`config.mk`:
```
export PLATFORM = ihp-sg13g2
export DESIGN_NAME = seg7_scan_driver
export DESIGN_NICKNAME = d
export VERILOG_FILES = /design/src/rtl/seg7_pkg.sv /design/src/rtl/seg7_scan_driver_decode.sv /design/src/rtl/seg7_scan_driver.sv
export SDC_FILE = /design/constraint.sdc
export NUM_CORES = 1
export LEC_CHECK = 0
export BUFFER_PORTS_ARGS = -buffer_cell sg13g2_buf_2
export CORE_ASPECT_RATIO = 1.5
export CORE_UTILIZATION = 33
export CTS_BUF_LIST = sg13g2_buf_4
export DETAILED_ROUTE_END_ITERATION = 10
export GPL_ROUTABILITY_DRIVEN = 0
export PLACE_DENSITY = 0.57
export SLEW_MARGIN = 20
export SYNTH_ARGS = -nofsm -noshare
export SYNTH_HDL_FRONTEND = slang
export SYNTH_HIERARCHICAL = 1
export SYNTH_SLANG_ARGS = --single-unit
```
`constraint.sdc`:
```
create_clock -name clk_50mhz -period 1.6 [get_ports clk_50mhz]
set_input_delay 0.32 -clock clk_50mhz [delete_from_list [all_inputs] [get_ports clk_50mhz]]
set_output_delay 0.32 -clock clk_50mhz [all_outputs]
set_load 0.05 [all_outputs]
```
`src/rtl/seg7_pkg.sv`:
```
// seg7_pkg: shared codes and active-low segment patterns for the seven-segment scan driver.
//   Patterns are 7 bits, [0]=a .. [6]=g, 0 = segment lit.
package seg7_pkg;
  localparam logic [3:0] SEG7_CODE_DASH  = 4'hE;
  localparam logic [3:0] SEG7_CODE_BLANK = 4'hF;
  localparam logic [7:0] SEG7_OFF        = 8'hFF;
  localparam logic [6:0] SEG7_PAT_0      = 7'h40;
  localparam logic [6:0] SEG7_PAT_1      = 7'h79;
  localparam logic [6:0] SEG7_PAT_2      = 7'h24;
  localparam logic [6:0] SEG7_PAT_3      = 7'h30;
  localparam logic [6:0] SEG7_PAT_4      = 7'h19;
  localparam logic [6:0] SEG7_PAT_5      = 7'h12;
  localparam logic [6:0] SEG7_PAT_6      = 7'h02;
  localparam logic [6:0] SEG7_PAT_7      = 7'h78;
  localparam logic [6:0] SEG7_PAT_8      = 7'h00;
  localparam logic [6:0] SEG7_PAT_9      = 7'h10;
  localparam logic [6:0] SEG7_PAT_A      = 7'h08;
  localparam logic [6:0] SEG7_PAT_B      = 7'h03;
  localparam logic [6:0] SEG7_PAT_C      = 7'h46;
  localparam logic [6:0] SEG7_PAT_D      = 7'h21;
  localparam logic [6:0] SEG7_PAT_DASH   = 7'h3F;
  localparam logic [6:0] SEG7_PAT_BLANK  = 7'h7F;
  // Full active-low segment byte: decimal point in bit 7.
  function automatic logic [7:0] seg7_pack(input logic [6:0] pat, input logic dp);
    return {~dp, pat};
  endfunction
endpackage

```
`src/rtl/seg7_scan_driver_decode.sv`:
```
// seg7_decode: combinational nibble -> active-low 7-segment pattern.
//   code  in  4  digit code (0-9, A-d, E=dash, F=blank)
//   pat   out 7  [0]=a .. [6]=g, active-low
module seg7_decode
  import seg7_pkg::*;
(
  input  logic [3:0] code,
  output logic [6:0] pat
);
  always_comb
    case (code)
      4'h0:            pat = SEG7_PAT_0;
      4'h1:            pat = SEG7_PAT_1;
      4'h2:            pat = SEG7_PAT_2;
      4'h3:            pat = SEG7_PAT_3;
      4'h4:            pat = SEG7_PAT_4;
      4'h5:            pat = SEG7_PAT_5;
      4'h6:            pat = SEG7_PAT_6;
      4'h7:            pat = SEG7_PAT_7;
      4'h8:            pat = SEG7_PAT_8;
      4'h9:            pat = SEG7_PAT_9;
      4'hA:            pat = SEG7_PAT_A;
      4'hB:            pat = SEG7_PAT_B;
      4'hC:            pat = SEG7_PAT_C;
      4'hD:            pat = SEG7_PAT_D;
      SEG7_CODE_DASH:  pat = SEG7_PAT_DASH;
      default:         pat = SEG7_PAT_BLANK;
    endcase
endmodule

```
`src/rtl/seg7_scan_driver.sv`:
```
// seg7_scan_driver: multiplexed common-anode 8-digit seven-segment driver with per-frame snapshot.
//   clk_50mhz in  system clock      rst        in  sync active-high reset
//   digits_in in  4*NUM_DIGITS      dp_in      in  NUM_DIGITS, 1 = dp lit
//   blank_in  in  NUM_DIGITS        dim_level  in  3 (only with SEG7_DIM_EN)
//   seg_n     out 8 active-low      an_n       out NUM_DIGITS active-low
//   frame_done out one-cycle pulse when a new snapshot is taken
//   Define SEG7_DIM_EN to add PWM dimming of the lit window.
module seg7_scan_driver
  import seg7_pkg::*;
#(
  parameter int NUM_DIGITS  = 8,
  parameter int SCAN_DIV    = 50000,
  parameter int DEAD_CYCLES = 500
) (
  input  logic                    clk_50mhz,
  input  logic                    rst,
  input  logic [4*NUM_DIGITS-1:0] digits_in,
  input  logic [NUM_DIGITS-1:0]   dp_in,
  input  logic [NUM_DIGITS-1:0]   blank_in,
`ifdef SEG7_DIM_EN
  input  logic [2:0]              dim_level,
`endif
  output logic [7:0]              seg_n,
  output logic [NUM_DIGITS-1:0]   an_n,
  output logic                    frame_done
);
  localparam int CW = SCAN_DIV > 1 ? $clog2(SCAN_DIV) : 1;
  localparam int IW = NUM_DIGITS > 1 ? $clog2(NUM_DIGITS) : 1;
  localparam logic [CW-1:0] CNT_MAX = CW'(SCAN_DIV - 1);
  localparam logic [IW-1:0] IDX_MAX = IW'(NUM_DIGITS - 1);
  localparam logic [CW-1:0] DEAD    = CW'(DEAD_CYCLES);
  logic [CW-1:0]           cnt;
  logic [IW-1:0]           idx;
  logic [4*NUM_DIGITS-1:0] snap_digits;
  logic [NUM_DIGITS-1:0]   snap_dp;
  logic [NUM_DIGITS-1:0]   snap_blank;
  logic [3:0]              code;
  logic [6:0]              pat;
  logic                    wrap;
  logic                    boundary;
  logic                    dark;
  logic                    dim_ok;
  logic                    lit;
  assign wrap     = cnt == CNT_MAX;
  assign boundary = wrap && idx == IDX_MAX;
  assign code     = snap_digits[{idx, 2'b00} +: 4];
  // A blank code also keeps the anode off, so the reset snapshot shows a fully dark frame.
  assign dark     = snap_blank[idx] || code == SEG7_CODE_BLANK;
  assign lit      = cnt >= DEAD && !dark && dim_ok;
`ifdef SEG7_DIM_EN
  logic [2:0] pwm;
  logic [2:0] snap_dim;
  always_ff @(posedge clk_50mhz)
    if (rst) begin
      pwm      <= '0;
      snap_dim <= 3'd7;
    end else begin
      pwm <= pwm + 1'b1;
      if (boundary) snap_dim <= dim_level;
    end
  assign dim_ok = pwm <= snap_dim;
`else
  assign dim_ok = 1'b1;
`endif
  seg7_decode u_dec (
    .code (code),
    .pat  (pat)
  );
  always_ff @(posedge clk_50mhz)
    if (rst) begin
      cnt         <= '0;
      idx         <= '0;
      snap_digits <= '1;
      snap_dp     <= '0;
      snap_blank  <= '0;
      seg_n       <= SEG7_OFF;
      an_n        <= '1;
      frame_done  <= 1'b0;
    end else begin
      cnt <= wrap ? '0 : cnt + 1'b1;
      if (wrap) idx <= idx == IDX_MAX ? '0 : idx + 1'b1;
      if (boundary) {snap_digits, snap_dp, snap_blank} <= {digits_in, dp_in, blank_in};
      seg_n      <= dark ? SEG7_OFF : seg7_pack(pat, snap_dp[idx]);
      an_n       <= lit ? ~(NUM_DIGITS'(1) << idx) : '1;
      frame_done <= boundary;
    end
endmodule

```
==> tab_implementation.tex, run 1 <==
\begin{tabular}{lr}
\hline
Metric & Value \\
\hline
\multicolumn{2}{l}{\textbf{Clock network}} \\
\quad Clock Tree Root & sg13g2\_buf\_4 \\
\quad Cts bufs inserted & 17 \\
\quad Clock latency reported for the late side of the worst-skew pair & 0.30 ns \\
\quad Post-CTS Setup Bufs & 0 \\
\quad Worst-path clk slew & 0.05 ns \\
\quad Num Clock Sinks & 84 \\
\quad Post\_cts resized & 0 \\
\quad Quantity of hold-fixing buffers added after cts & 0 \\
\quad Count of H-tree levels built during CTS & 4 \\
\quad CTS tree & built \\
\quad Maximum number of buffers from clock root to sink & 2 \\
\multicolumn{2}{l}{\textbf{Floorplanning}} \\
\quad I/O pin total & 67 \\
\quad Core ar. & 24400 µm² \\
\quad Initial core utilization & 34.0\% \\
\quad Die span in x & 164 µm \\
\quad Die footprint & 37700 µm² \\
\quad Die Ht & 229 µm \\
\quad Tapcell Cnt & 0 \\
\quad Row cnt & 50 \\
\multicolumn{2}{l}{\textbf{Worst setup path}} \\
\quad Master of the slowest instance on the critical path & sg13g2\_or4\_1 \\
\quad CP max FO & 8 \\
\quad Kind of launch point of the worst setup path & flip-flop \\
\quad Endpoint required time on the critical path & 1.78 ns \\
\quad Worst R2R End & snap\_dp[2]\$\_SDFFE\_PP0P\_ \\
\quad Worst setup EP type & flip-flop \\
\quad Kind of critical path & reg2reg \\
\quad Startpoint of the worst-slack reg-to-reg timing path & cnt[11]\$\_SDFF\_PP0\_ \\
\quad Most frequent CP cell & sg13g2\_or4\_1 \\
\quad Slowest cell delay on critical path & 0.26 ns \\
\quad Cells along the critical path & or4\_1, or4\_1, nor3\_2, buf\_1, mux2\_1 \\
\quad Reg2reg path depth & 5 \\
\quad Data arrival time of the worst path & 1.66 ns \\
\quad Worst reg-to-reg setup slack & 0.11 ns \\
\multicolumn{2}{l}{\textbf{Global route}} \\
\quad Global-route congestion overflow total & 0 \\
\quad Overall track demand over capacity in global routing & 5.25\% \\
\quad Vias in the first global route & 3522 \\
\quad Largest net degree at the start of global routing & 17 \\
\quad Antenna violations before repair & 0 \\
\quad Wire length of the first global-routing pass & 22.3 mm \\
\multicolumn{2}{l}{\textbf{Placed design}} \\
\quad Placed cell areas & 9470 µm² \\
\quad I/O Buffers & 66 \\
\quad Worst slack at placement & 0.116 ns \\
\quad Sum of net half-perimeters after detailed placement & 11.1 mm \\
\quad Post-placement cell count & 583 \\
\multicolumn{2}{l}{\textbf{STA}} \\
\quad Worst Tran Pin Value & 0.374 ns \\
\quad Min Tclk post-route & 1.49 ns \\
\quad Setup Viol. Count Final & 0 \\
\quad Setup repair after global routing missed its margin & no \\
\quad Final Worst Setup Slack & 0.112 ns \\
\quad Worst clock skew & 0.00600 ns \\
\quad Pins over their fanout limit & 1 \\
\quad Final hold slack & 0.277 ns \\
\quad Max-slew violation count & 0 \\
\quad Final TNS setup & 0 ns \\
\quad Number of endpoints with negative hold slack in the final report & 0 \\
\quad Maximum clock frequency & 672 MHz \\
\quad Final critical-path share of the clock period & 93.0\% \\
\quad Headroom to the max-slew limit & 85.1\% \\
\multicolumn{2}{l}{\textbf{Drt}} \\
\quad Number of iterations in the first detailed-routing pass & 4 \\
\quad Vias & 3199 \\
\quad Routed via count divided by cell count & 5.23 \\
\quad Detailed-route wire length per cell & 22.6 µm \\
\quad \# DRC & 0 \\
\quad Wl on Metal2 & 8.20 mm \\
\quad Initial DRC Count & 118 \\
\quad Number of nets with antenna violations after detailed routing & 0 \\
\quad DR WL Metal4 & 133 µm \\
\quad Post-Route WL & 13.8 mm \\
\quad Metal3 layer wire length in the routed design & 5.48 mm \\
\multicolumn{2}{l}{\textbf{Finish}} \\
\quad Antenna cells & 0 \\
\quad Fraction of layout cells with a size suffix above 1 & 16.5\% \\
\quad Finished Cell Area & 9790 µm² \\
\quad Fill cell total of the finished layout & 1548 \\
\quad Post-layout instance count excluding filler cells & 612 \\
\quad Area growth from synthesis to layout & 18.0\% \\
\quad Layout net count & 652 \\
\multicolumn{2}{l}{\textbf{Min path}} \\
\quad Min-Delay Startpoint & dp\_in[0] \\
\quad Hold-critical path endpoint & snap\_dp[0]\$\_SDFFE\_PP0P\_ \\
\quad Hold Path Stages & 3 \\
\quad Classification of the worst-slack hold path & in2reg \\
\multicolumn{2}{l}{\textbf{Logic synthesis}} \\
\quad Count of warnings emitted by yosys & 4 \\
\quad Post-synth design cell area & 8290 µm² \\
\quad Gate count of the mapped netlist & 422 \\
\quad Number of different library cells in the post-synthesis netlist & 37 \\
\quad Post-Synthesis Mean Instance Area & 19.7 µm² \\
\quad Sequential element share of the synthesized area & 49.6\% \\
\quad Yosys reg bits & 84 \\
\multicolumn{2}{l}{\textbf{Run}} \\
\quad Number of violations of the max-capacitance limit & 0 \\
\multicolumn{2}{l}{\textbf{Power and ir drop}} \\
\quad Leakage & 952 nW \\
\quad Pwr per Cell Area & 378 nW/µm² \\
\quad Maximum resistive drop on vdd & 3410 µV \\
\multicolumn{2}{l}{\textbf{Run status}} \\
\quad Run status & complete, but fails checks \\
\quad Failing checks & fanout limit \\
\hline
\end{tabular}
-- worst max-delay path by stage --
stage | cells past startpoint | start | slack [ns] | endpoint
after floorplan | 9 | idx[0]$_SDFFE_PP0P_ | 0.20 | seg_n[4]$_SDFF_PP1_
after global placement | 5 | cnt[11]$_SDFF_PP0_ | 0.15 | snap_dp[0]$_SDFFE_PP0P_
after detailed placement | 6 | cnt[11]$_SDFF_PP0_ | 0.12 | snap_digits[28]$_SDFFE_PP1P_
after CTS | 5 | cnt[11]$_SDFF_PP0_ | 0.09 | snap_dp[2]$_SDFFE_PP0P_
after global routing | 5 | cnt[11]$_SDFF_PP0_ | 0.03 | snap_dp[2]$_SDFFE_PP0P_
final | 5 | cnt[11]$_SDFF_PP0_ | 0.11 | snap_dp[2]$_SDFFE_PP0P_
-- state kept, by name, indices dropped and copies added (netlist names) --
name	cells
snap_digits	32
cnt	16
an_n	8
seg_n	8
snap_blank	8
snap_dp	8
idx	3
frame_done	1
-- synth_stat cells, drive strengths merged --
master | n | area (µm²)
nand2 | 13 | 102
nand4 | 14 | 152
buf | 32 | 408
nor3 | 5 | 59.9
a21oi | 12 | 114
a22oi | 2 | 21.7
and3 | 1 | 12.7
and2 | 5 | 45.4
xor2 | 6 | 87.1
nor2b | 39 | 357
mux2 | 58 | 1060
o21ai | 10 | 90.7
inv | 7 | 38.1
nor2 | 19 | 142
nor4 | 3 | 32.7
or4 | 3 | 43.5
tiehi | 1 | 7.26
nand3b | 9 | 114
a21o | 1 | 12.7
mux4 | 12 | 457
and4 | 1 | 14.5
nand2b | 4 | 36.3
xnor2 | 5 | 72.6
nand3 | 8 | 72.6
or3 | 2 | 25.4
or2 | 66 | 599
dfrbpq | 84 | 4120
-- worst max-delay path: cells and delay by family, from the launching register on --
family / cells / cell delay, ns
AND/OR/NAND/NOR: 3 / 0.69
buffers and inverters: 1 / 0.26
flip-flops: 1 / 0.21
multiplexers: 1 / 0.22
-- placed cells by master (no fill, tap or decap), drive strengths merged, types with 2 or more instances in the layout --
cell and n:
nor2b 39, nand3b 9, nand3 8, or2 66
or3 2, nand2 13, mux4 12, mux2 58
xnor2 5, and2 5, buf 127, nor2 19
nand4 14, nor4 3, dfrbpq 84, nand2b 4
tiehi 84, nor3 5, xor2 6, inv 19
a22oi 2, o21ai 10, a21oi 12, or4 3
-- layer usage --
layer | vias to the layer above | GRT usage, % | share of wire (%)
Metal1 | 1808 | - | -
Metal2 | 1365 | 14.1 | 59
Metal3 | 26 | 7.55 | 40
Metal4 | 0 | 0 | 0.96
Metal5 | - | 0 | 0
-- per-stage QoR --
step | power [W] | utilization, %
4_1_cts | 0.00374 | 40.1
2_1_floorplan | 0.00278 | -
3_5_place_dp | 0.00284 | 38.8
6_report | 0.00370 | 40.1
5_1_grt | 0.00384 | 40.1
3_3_place_gp | 0.00284 | 38.8
-- layout make-up --
| type | instances | area [µm²] | share of cell area, % |
|---|---|---|---|
| tie | 84 | 610 | 6.23 |
| clock buffer | 17 | 247 | 2.52 |
| inverter | 7 | 38.1 | 0.389 |
| sequential | 84 | 4120 | 42.1 |
| timing repair buffer | 110 | 985 | 10.1 |
| clock inverter | 12 | 65.3 | 0.668 |
| multi-input combinational | 298 | 3720 | 38.1 |
-- cell families after synthesis --
| family | share of synthesized area [%] |
|---|---|
| XOR/XNOR | 1.93 |
| buffers and inverters | 5.38 |
| multiplexers | 18.3 |
| AND/OR/NAND/NOR | 21.8 |
| other | 0.0875 |
| AO/OA/AOI/OAI | 2.89 |
| flip-flops | 49.6 |
-- power by group --
| part | internal [W] | total, W | switching [W] |
|---|---|---|---|
| sequential | 0.00266 | 0.00267 | 0.00000493 |
| clock | 0.000410 | 0.000892 | 0.000481 |
| combinational | 0.0000646 | 0.000140 | 0.0000756 |
(Power assumes the default switching activity.)
==> inputs of run 2 (changes only) <==
CORE_ASPECT_RATIO = unset   (was 1.5)
==> run 2 against run 1 <==
  * The flow still finishes with violations (fanout limit)
  * Cell count is 0.16% lower
  * Global-route usage shrank 0.060 points
  * Utilization down 0.22 points
  * Cell area is 0.26% lower
  * Clock-buffer cell count is the same
  * Total power is 0.52% higher
  * Die area shrank 0.61%
  * Critical path depth rose by 1
  * Critical path type unchanged
  * Critical endpoint is now snap_digits[29]$_SDFFE_PP1P_
  * Largest power group unchanged
==> tab_implementation.tex, run 2 (synthesized netlist as in run 1, its figures left out) <==
\begin{tabular}{lr}
\hline
Metric & Value \\
\hline
\multicolumn{2}{l}{\textbf{Finish}} \\
\quad Flip-flop count of the largest register, all copies and words added & 32 (unchanged) \\
\quad Area growth from synthesis to layout & 17.7\% (was 18.0\%) \\
\quad Biggest register & snap\_digits (unchanged) \\
\quad Most frequent cells in the layout & sg13g2\_dfrbpq\_1 (84), sg13g2\_tiehi (84), sg13g2\_buf\_2 (72) (was sg13g2\_dfrbpq\_1 (84), sg13g2\_tiehi (84), sg13g2\_buf\_2 (68)) \\
\quad Antenna cells & 0 (unchanged) \\
\quad Biggest regs & snap\_digits: 32 flops, cnt: 16 flops (unchanged) \\
\quad Layout net count & 651 (was 652) \\
\quad Post-layout instance count excluding filler cells & 611 (was 612) \\
\quad Fraction of layout cells with a size suffix above 1 & 17.0\% (was 16.5\%) \\
\multicolumn{2}{l}{\textbf{Clock network}} \\
\quad Maximum number of buffers from clock root to sink & 2 (unchanged) \\
\quad Num Clock Sinks & 84 (unchanged) \\
\quad CTS tree & built (unchanged) \\
\quad Quantity of hold-fixing buffers added after cts & 0 (unchanged) \\
\quad Worst-path clk slew & 0.05 ns (about the same) \\
\quad Clock Tree Root & sg13g2\_buf\_4 (unchanged) \\
\quad Count of H-tree levels built during CTS & 4 (unchanged) \\
\quad Clock latency reported for the late side of the worst-skew pair & 0.30 ns (about the same) \\
\quad Post-CTS Setup Bufs & 0 (unchanged) \\
\quad Cts bufs inserted & 17 (unchanged) \\
\multicolumn{2}{l}{\textbf{Placed design}} \\
\quad Sum of net half-perimeters after detailed placement & 10.9 mm (was 11.1 mm) \\
\quad I/O Buffers & 66 (unchanged) \\
\quad Post-placement cell count & 582 (was 583) \\
\quad Worst slack at placement & 0.0788 ns (was 0.116 ns) \\
\multicolumn{2}{l}{\textbf{STA}} \\
\quad Max-slew violation count & 0 (unchanged) \\
\quad Setup repair after global routing missed its margin & no (unchanged) \\
\quad Final critical-path share of the clock period & 94.4\% (was 93.0\%) \\
\quad Worst Tran Pin Value & 0.429 ns (was 0.374 ns) \\
\quad Headroom to the max-slew limit & 82.9\% (was 85.1\%) \\
\quad Setup Viol. Count Final & 0 (unchanged) \\
\quad Final Worst Setup Slack & 0.0902 ns (was 0.112 ns) \\
\quad Number of endpoints with negative hold slack in the final report & 0 (unchanged) \\
\quad Worst clock skew & 0.0113 ns (was 0.00600 ns) \\
\quad Pins over their fanout limit & 1 (unchanged) \\
\quad Maximum clock frequency & 662 MHz (was 672 MHz) \\
\quad Final TNS setup & 0 ns (unchanged) \\
\quad Min Tclk post-route & 1.51 ns (was 1.49 ns) \\
\multicolumn{2}{l}{\textbf{Floorplanning}} \\
\quad Initial core utilization & 33.9\% (was 34.0\%) \\
\quad Die Ht & 194 µm (was 229 µm) \\
\quad Die footprint & 37500 µm² (was 37700 µm²) \\
\quad I/O pin total & 67 (unchanged) \\
\quad Die span in x & 194 µm (was 164 µm) \\
\quad Tapcell Cnt & 0 (unchanged) \\
\quad Core ar. & 24500 µm² (was 24400 µm²) \\
\quad Row cnt & 41 (was 50) \\
\multicolumn{2}{l}{\textbf{Global route}} \\
\quad Antenna violations before repair & 0 (unchanged) \\
\quad Vias in the first global route & 3460 (was 3522) \\
\quad Wire length of the first global-routing pass & 22.0 mm (was 22.3 mm) \\
\quad Largest net degree at the start of global routing & 17 (unchanged) \\
\quad Global-route congestion overflow total & 0 (unchanged) \\
\quad Overall track demand over capacity in global routing & 5.19\% (was 5.25\%) \\
\multicolumn{2}{l}{\textbf{Drt}} \\
\quad Number of nets with antenna violations after detailed routing & 0 (unchanged) \\
\quad Routed via count divided by cell count & 5.19 (was 5.23) \\
\quad Detailed-route wire length per cell & 22.6 µm (about the same) \\
\quad Post-Route WL & 13.8 mm (about the same) \\
\quad Number of iterations in the first detailed-routing pass & 5 (was 4) \\
\quad \# DRC & 0 (unchanged) \\
\quad Vias & 3174 (was 3199) \\
\quad Initial DRC Count & 147 (was 118) \\
\multicolumn{2}{l}{\textbf{Power and ir drop}} \\
\quad Clock power frac & 24.5\% (was 24.1\%) \\
\quad Flop pwr share & 71.7\% (was 72.1\%) \\
\quad Internal Pwr Total & 0.00314 W (about the same) \\
\quad Share of total power in combinational logic & 3.8\% (about the same) \\
\quad Leakage & 955 nW (was 952 nW) \\
\quad Maximum resistive drop on vdd & 13000 µV (was 3410 µV) \\
\quad P\_sw & 0.000581 W (was 0.000561 W) \\
\quad Pwr per Cell Area & 381 nW/µm² (was 378 nW/µm²) \\
\quad Switching power as a share of total power & 15.6\% (was 15.2\%) \\
\multicolumn{2}{l}{\textbf{Worst setup path}} \\
\quad Endpoint required time on the critical path & 1.78 ns (about the same) \\
\quad Kind of launch point of the worst setup path & flip-flop (unchanged) \\
\quad Kind of critical path & reg2reg (unchanged) \\
\quad Data arrival time of the worst path & 1.69 ns (was 1.66 ns) \\
\quad CP max FO & 7 (was 8) \\
\quad Worst setup EP type & flip-flop (unchanged) \\
\multicolumn{2}{l}{\textbf{Min path}} \\
\quad Classification of the worst-slack hold path & in2reg (unchanged) \\
\multicolumn{2}{l}{\textbf{Run status}} \\
\quad Run status & complete, but fails checks (unchanged) \\
\quad Failing checks & fanout limit (unchanged) \\
\multicolumn{2}{l}{\textbf{Run}} \\
\quad Number of violations of the max-capacitance limit & 0 (unchanged) \\
\hline
\end{tabular}
run 2: cell count changes in the layout (fill, tap and decap cells not counted), sizes merged:
cell	change
buf	-1
run 2: area by class of cell:
| type | count | area (µm²) |
|---|---|---|
| Multi-Input combinational cell | 298 | 3720 |
| Clock inverter | 12 | 65.3 |
| Tie cell | 84 | 610 |
| Inverter | 7 | 38.1 |
| Timing Repair Buffer | 109 | 960 |
| Clock buffer | 17 | 247 |
| Fill cell | 1545 | 14700 |
| Sequential cell | 84 | 4120 |
run 2: layer usage:
metal   wire length, µm  track usage (%)
Metal5               46                0
Metal4               77                0
Metal3             5840             8.31
Metal2             7840             12.9
run 2: worst paths after layout:
kind                                  endpoint  slack [ns]  cells after the start          startpoint
setup / recovery  snap_digits[29]$_SDFFE_PP1P_        0.09                      6  cnt[11]$_SDFF_PP0_
hold / removal    snap_digits[28]$_SDFFE_PP1P_        0.28                      3       digits_in[28]
setup reg to reg  snap_digits[29]$_SDFFE_PP1P_        0.09                      6  cnt[11]$_SDFF_PP0_
hold reg to reg              cnt[0]$_SDFF_PP0_        0.33                      1   cnt[0]$_SDFF_PP0_
run 2: stage by stage:
stage          util, %  hold WS [ns]  total power [W]  instance area, µm²
3_5_place_dp      38.6         0.314          0.00284                9440
4_1_cts           39.9         0.263          0.00375                9750
2_1_floorplan        -         0.296          0.00278                8900
6_report          39.9         0.277          0.00372                9760
3_3_place_gp      38.6         0.307          0.00284                9440
5_1_grt           39.9         0.249          0.00386                9760
run 2: worst max-delay path: stages, from the launching register on:
cell and delay (ns):
sg13g2_dfrbpq_1 0.21, sg13g2_or4_1 0.24, sg13g2_or4_1 0.27, sg13g2_nor3_2 0.16, sg13g2_buf_1 0.17, sg13g2_buf_2 0.17
sg13g2_mux2_1 0.18
run 2: power by group through the flow:
| stage | clock network [W] | registers [W] | logic [W] |
|---|---|---|---|
| 6_report | 0.000912 | 0.00267 | 0.000140 |
| 5_1_grt | 0.00104 | 0.00266 | 0.000159 |
| 4_1_cts | 0.000950 | 0.00267 | 0.000140 |
| 3_5_place_dp | 0 | 0.00270 | 0.000139 |
| 3_3_place_gp | 0 | 0.00270 | 0.000138 |
| 2_1_floorplan | 0 | 0.00270 | 0.0000789 |
run 2: repair_timing:
| item | 4_1_cts | 5_1_grt |
|---|---|---|
| resized for setup | 0 | 1 |
| endpoints found under the setup margin | 0 | 15 |
| endpoints found under the hold margin | 0 | 0 |
==> inputs of run 3 (changes only) <==
PLACE_DENSITY = 0.55   (was 0.57)
TNS_END_PERCENT = 50   (was unset)
==> run 3 against run 2 <==
  * Global-route usage increased by 0.15 points
  * Routed wire length increased by 2.1%
  * Critical path depth unchanged
  * Clock skew decreased by 0.0026 ns
  * Largest power group unchanged
  * Total power about the same
  * Cell area unchanged
  * Non-clock buffer count decreased by 1
  * Via count about the same
  * Hold slack got worse by 0.066 ns
  * The flow still finishes with violations (fanout limit)
  * Setup slack improved by 0.061 ns
  * Clock power about the same
  * Register-to-register slack improved by 0.06 ns
==> tab_implementation.tex, run 3 (synthesized netlist as in run 1, its figures left out) <==
\begin{tabular}{lr}
\hline
Metric & Value \\
\hline
\multicolumn{2}{l}{\textbf{Run status}} \\
\quad Run status & complete, but fails checks (unchanged) \\
\quad Failing checks & fanout limit (unchanged) \\
\multicolumn{2}{l}{\textbf{Worst setup path}} \\
\quad Endpoint required time on the critical path & 1.79 ns (was 1.78 ns) \\
\quad Kind of launch point of the worst setup path & flip-flop (unchanged) \\
\quad Data arrival time of the worst path & 1.64 ns (was 1.69 ns) \\
\quad Kind of critical path & reg2reg (unchanged) \\
\quad Worst setup startpoint & cnt[11]\$\_SDFF\_PP0\_ (unchanged) \\
\quad Reg2reg path depth & 6 (unchanged) \\
\quad CP max FO & 8 (was 7) \\
\quad Startpoint of the worst-slack reg-to-reg timing path & cnt[11]\$\_SDFF\_PP0\_ (unchanged) \\
\quad Worst setup EP type & flip-flop (unchanged) \\
\quad Worst R2R End & snap\_digits[24]\$\_SDFFE\_PP1P\_ (was snap\_digits[29]\$\_SDFFE\_PP1P\_) \\
\quad Endpoint of the worst setup timing path & snap\_digits[24]\$\_SDFFE\_PP1P\_ (was snap\_digits[29]\$\_SDFFE\_PP1P\_) \\
\quad Worst reg-to-reg setup slack & 0.15 ns (was 0.09 ns) \\
\multicolumn{2}{l}{\textbf{Global route}} \\
\quad Overall track demand over capacity in global routing & 5.34\% (was 5.19\%) \\
\quad Largest net degree at the start of global routing & 17 (unchanged) \\
\quad Wire length of the first global-routing pass & 22.4 mm (was 22.0 mm) \\
\quad Global-route congestion overflow total & 0 (unchanged) \\
\quad Vias in the first global route & 3557 (was 3460) \\
\quad Antenna violations before repair & 0 (unchanged) \\
\multicolumn{2}{l}{\textbf{Finish}} \\
\quad Biggest regs & snap\_digits: 32 flops, cnt: 16 flops (unchanged) \\
\quad Area growth from synthesis to layout & 17.7\% (unchanged) \\
\quad Finished Cell Area & 9760 µm² (unchanged) \\
\quad Antenna cells & 0 (unchanged) \\
\quad Most frequent cells in the layout & sg13g2\_dfrbpq\_1 (84), sg13g2\_tiehi (84), sg13g2\_buf\_2 (75) (was sg13g2\_dfrbpq\_1 (84), sg13g2\_tiehi (84), sg13g2\_buf\_2 (72)) \\
\quad Layout net count & 650 (was 651) \\
\quad Fraction of layout cells with a size suffix above 1 & 17.4\% (was 17.0\%) \\
\quad Biggest register & snap\_digits (unchanged) \\
\quad Fill cell total of the finished layout & 1534 (was 1545) \\
\quad Flip-flop count of the largest register, all copies and words added & 32 (unchanged) \\
\multicolumn{2}{l}{\textbf{Placed design}} \\
\quad Placed cell areas & 9450 µm² (was 9440 µm²) \\
\quad I/O Buffers & 66 (unchanged) \\
\quad Sum of net half-perimeters after detailed placement & 11.2 mm (was 10.9 mm) \\
\multicolumn{2}{l}{\textbf{Floorplanning}} \\
\quad Die span in x & 194 µm (unchanged) \\
\quad Die Ht & 194 µm (unchanged) \\
\quad I/O pin total & 67 (unchanged) \\
\quad Core ar. & 24500 µm² (unchanged) \\
\quad Tapcell Cnt & 0 (unchanged) \\
\quad Die footprint & 37500 µm² (unchanged) \\
\quad Initial core utilization & 33.9\% (unchanged) \\
\quad Row cnt & 41 (unchanged) \\
\multicolumn{2}{l}{\textbf{Clock network}} \\
\quad Post-CTS Setup Bufs & 0 (unchanged) \\
\quad Worst-path clk slew & 0.05 ns (about the same) \\
\quad Quantity of hold-fixing buffers added after cts & 0 (unchanged) \\
\quad Post\_cts resized & 0 (unchanged) \\
\quad Num Clock Sinks & 84 (unchanged) \\
\quad Cts bufs inserted & 17 (unchanged) \\
\quad CTS tree & built (unchanged) \\
\quad Maximum number of buffers from clock root to sink & 2 (unchanged) \\
\quad Clock latency reported for the late side of the worst-skew pair & 0.30 ns (about the same) \\
\quad Count of H-tree levels built during CTS & 4 (unchanged) \\
\quad Clock Tree Root & sg13g2\_buf\_4 (unchanged) \\
\multicolumn{2}{l}{\textbf{Drt}} \\
\quad \# DRC & 0 (unchanged) \\
\quad Post-Route WL & 14.1 mm (was 13.8 mm) \\
\quad Number of iterations in the first detailed-routing pass & 4 (was 5) \\
\quad Number of nets with antenna violations after detailed routing & 0 (unchanged) \\
\quad Detailed-route wire length per cell & 23.1 µm (was 22.6 µm) \\
\quad Routed via count divided by cell count & 5.20 (was 5.19) \\
\quad Vias & 3172 (was 3174) \\
\quad Initial DRC Count & 113 (was 147) \\
\multicolumn{2}{l}{\textbf{STA}} \\
\quad Max-slew violation count & 0 (unchanged) \\
\quad Maximum clock frequency & 690 MHz (was 662 MHz) \\
\quad Final critical-path share of the clock period & 90.5\% (was 94.4\%) \\
\quad Number of endpoints with negative hold slack in the final report & 0 (unchanged) \\
\quad Setup repair after global routing missed its margin & no (unchanged) \\
\quad Headroom to the max-slew limit & 85.9\% (was 82.9\%) \\
\quad Min Tclk post-route & 1.45 ns (was 1.51 ns) \\
\quad Worst clock skew & 0.00862 ns (was 0.0113 ns) \\
\quad Pins over their fanout limit & 1 (unchanged) \\
\quad Worst Tran Pin Value & 0.353 ns (was 0.429 ns) \\
\quad Final TNS setup & 0 ns (unchanged) \\
\quad Setup Viol. Count Final & 0 (unchanged) \\
\multicolumn{2}{l}{\textbf{Min path}} \\
\quad Hold Path Stages & 2 (was 3) \\
\quad Classification of the worst-slack hold path & in2reg (unchanged) \\
\multicolumn{2}{l}{\textbf{Power and ir drop}} \\
\quad Flop pwr share & 71.7\% (about the same) \\
\quad P\_sw & 0.000579 W (was 0.000581 W) \\
\quad Leakage & 959 nW (was 955 nW) \\
\quad Switching power as a share of total power & 15.6\% (about the same) \\
\quad Internal Pwr Total & 0.00314 W (about the same) \\
\quad Share of total power in combinational logic & 3.8\% (about the same) \\
\quad Maximum resistive drop on vdd & 3400 µV (was 13000 µV) \\
\quad Clock power frac & 24.5\% (about the same) \\
\quad Pwr per Cell Area & 381 nW/µm² (about the same) \\
\multicolumn{2}{l}{\textbf{Run}} \\
\quad Number of violations of the max-capacitance limit & 0 (unchanged) \\
\hline
\end{tabular}
-- run 3: cell types whose count changed in the layout (fill, tap and decap cells not counted) --
cell | before | now
sg13g2_buf_8 | 1 | 2
sg13g2_buf_2 | 72 | 75
sg13g2_buf_4 | 20 | 18
sg13g2_buf_1 | 33 | 30
-- run 3: cell type report --
type	count	area (µm²)	area share, %
repair buffers	108	960	9.83
inverters	7	38.1	0.390
multi-input cells	298	3720	38.2
clock inverters	12	65.3	0.669
flip-flops and latches	84	4120	42.2
clock buffers	17	247	2.53
tie cells	84	610	6.25
-- run 3: power groups by stage --
stage / Combinational, W / Sequential (W) / Clock, W
3_5_place_dp: 0.000140 / 0.00270 / 0
6_report: 0.000141 / 0.00267 / 0.000910
2_1_floorplan: 0.0000789 / 0.00270 / 0
3_3_place_gp: 0.000139 / 0.00270 / 0
4_1_cts: 0.000141 / 0.00267 / 0.000956
5_1_grt: 0.000161 / 0.00266 / 0.00105
-- run 3: metrics by stage --
| step | power (W) | utilization (%) | hold slack, ns | std cells | worst slack (ns) |
|---|---|---|---|---|---|
| after global placement | 0.00284 | 38.6 | 0.315 | 581 | 0.175 |
| after floorplan | 0.00278 | - | 0.296 | 505 | 0.205 |
| after detailed placement | 0.00284 | 38.6 | 0.322 | 581 | 0.155 |
| final | 0.00372 | 39.9 | 0.211 | 610 | 0.151 |
| after CTS | 0.00376 | 39.9 | 0.192 | 610 | 0.143 |
| after global routing | 0.00387 | 39.9 | 0.179 | 610 | 0.0366 |
-- run 3: worst max-delay path, stage by stage, from the launching register on --
cell,delay [ns]
sg13g2_dfrbpq_1,0.21
sg13g2_or4_1,0.23
sg13g2_or4_1,0.25
sg13g2_nor3_2,0.11
sg13g2_buf_2,0.16
sg13g2_buf_2,0.18
sg13g2_mux2_1,0.19
-- run 3: metal layers --
metal	global-route usage, %	routed length (µm)
Metal4	0	89
Metal5	0	0
Metal2	13.3	7900
Metal3	8.51	6090
-- run 3: how the worst min path moves through the flow --
stage	from	to	slack, ns
after floorplan	cnt[12]$_SDFF_PP0_	cnt[12]$_SDFF_PP0_	0.30
final	rst	idx[0]$_SDFFE_PP0P_	0.21
after CTS	rst	idx[0]$_SDFFE_PP0P_	0.19
after global placement	cnt[0]$_SDFF_PP0_	cnt[0]$_SDFF_PP0_	0.31
after detailed placement	cnt[0]$_SDFF_PP0_	cnt[0]$_SDFF_PP0_	0.32
after global routing	rst	idx[0]$_SDFFE_PP0P_	0.18
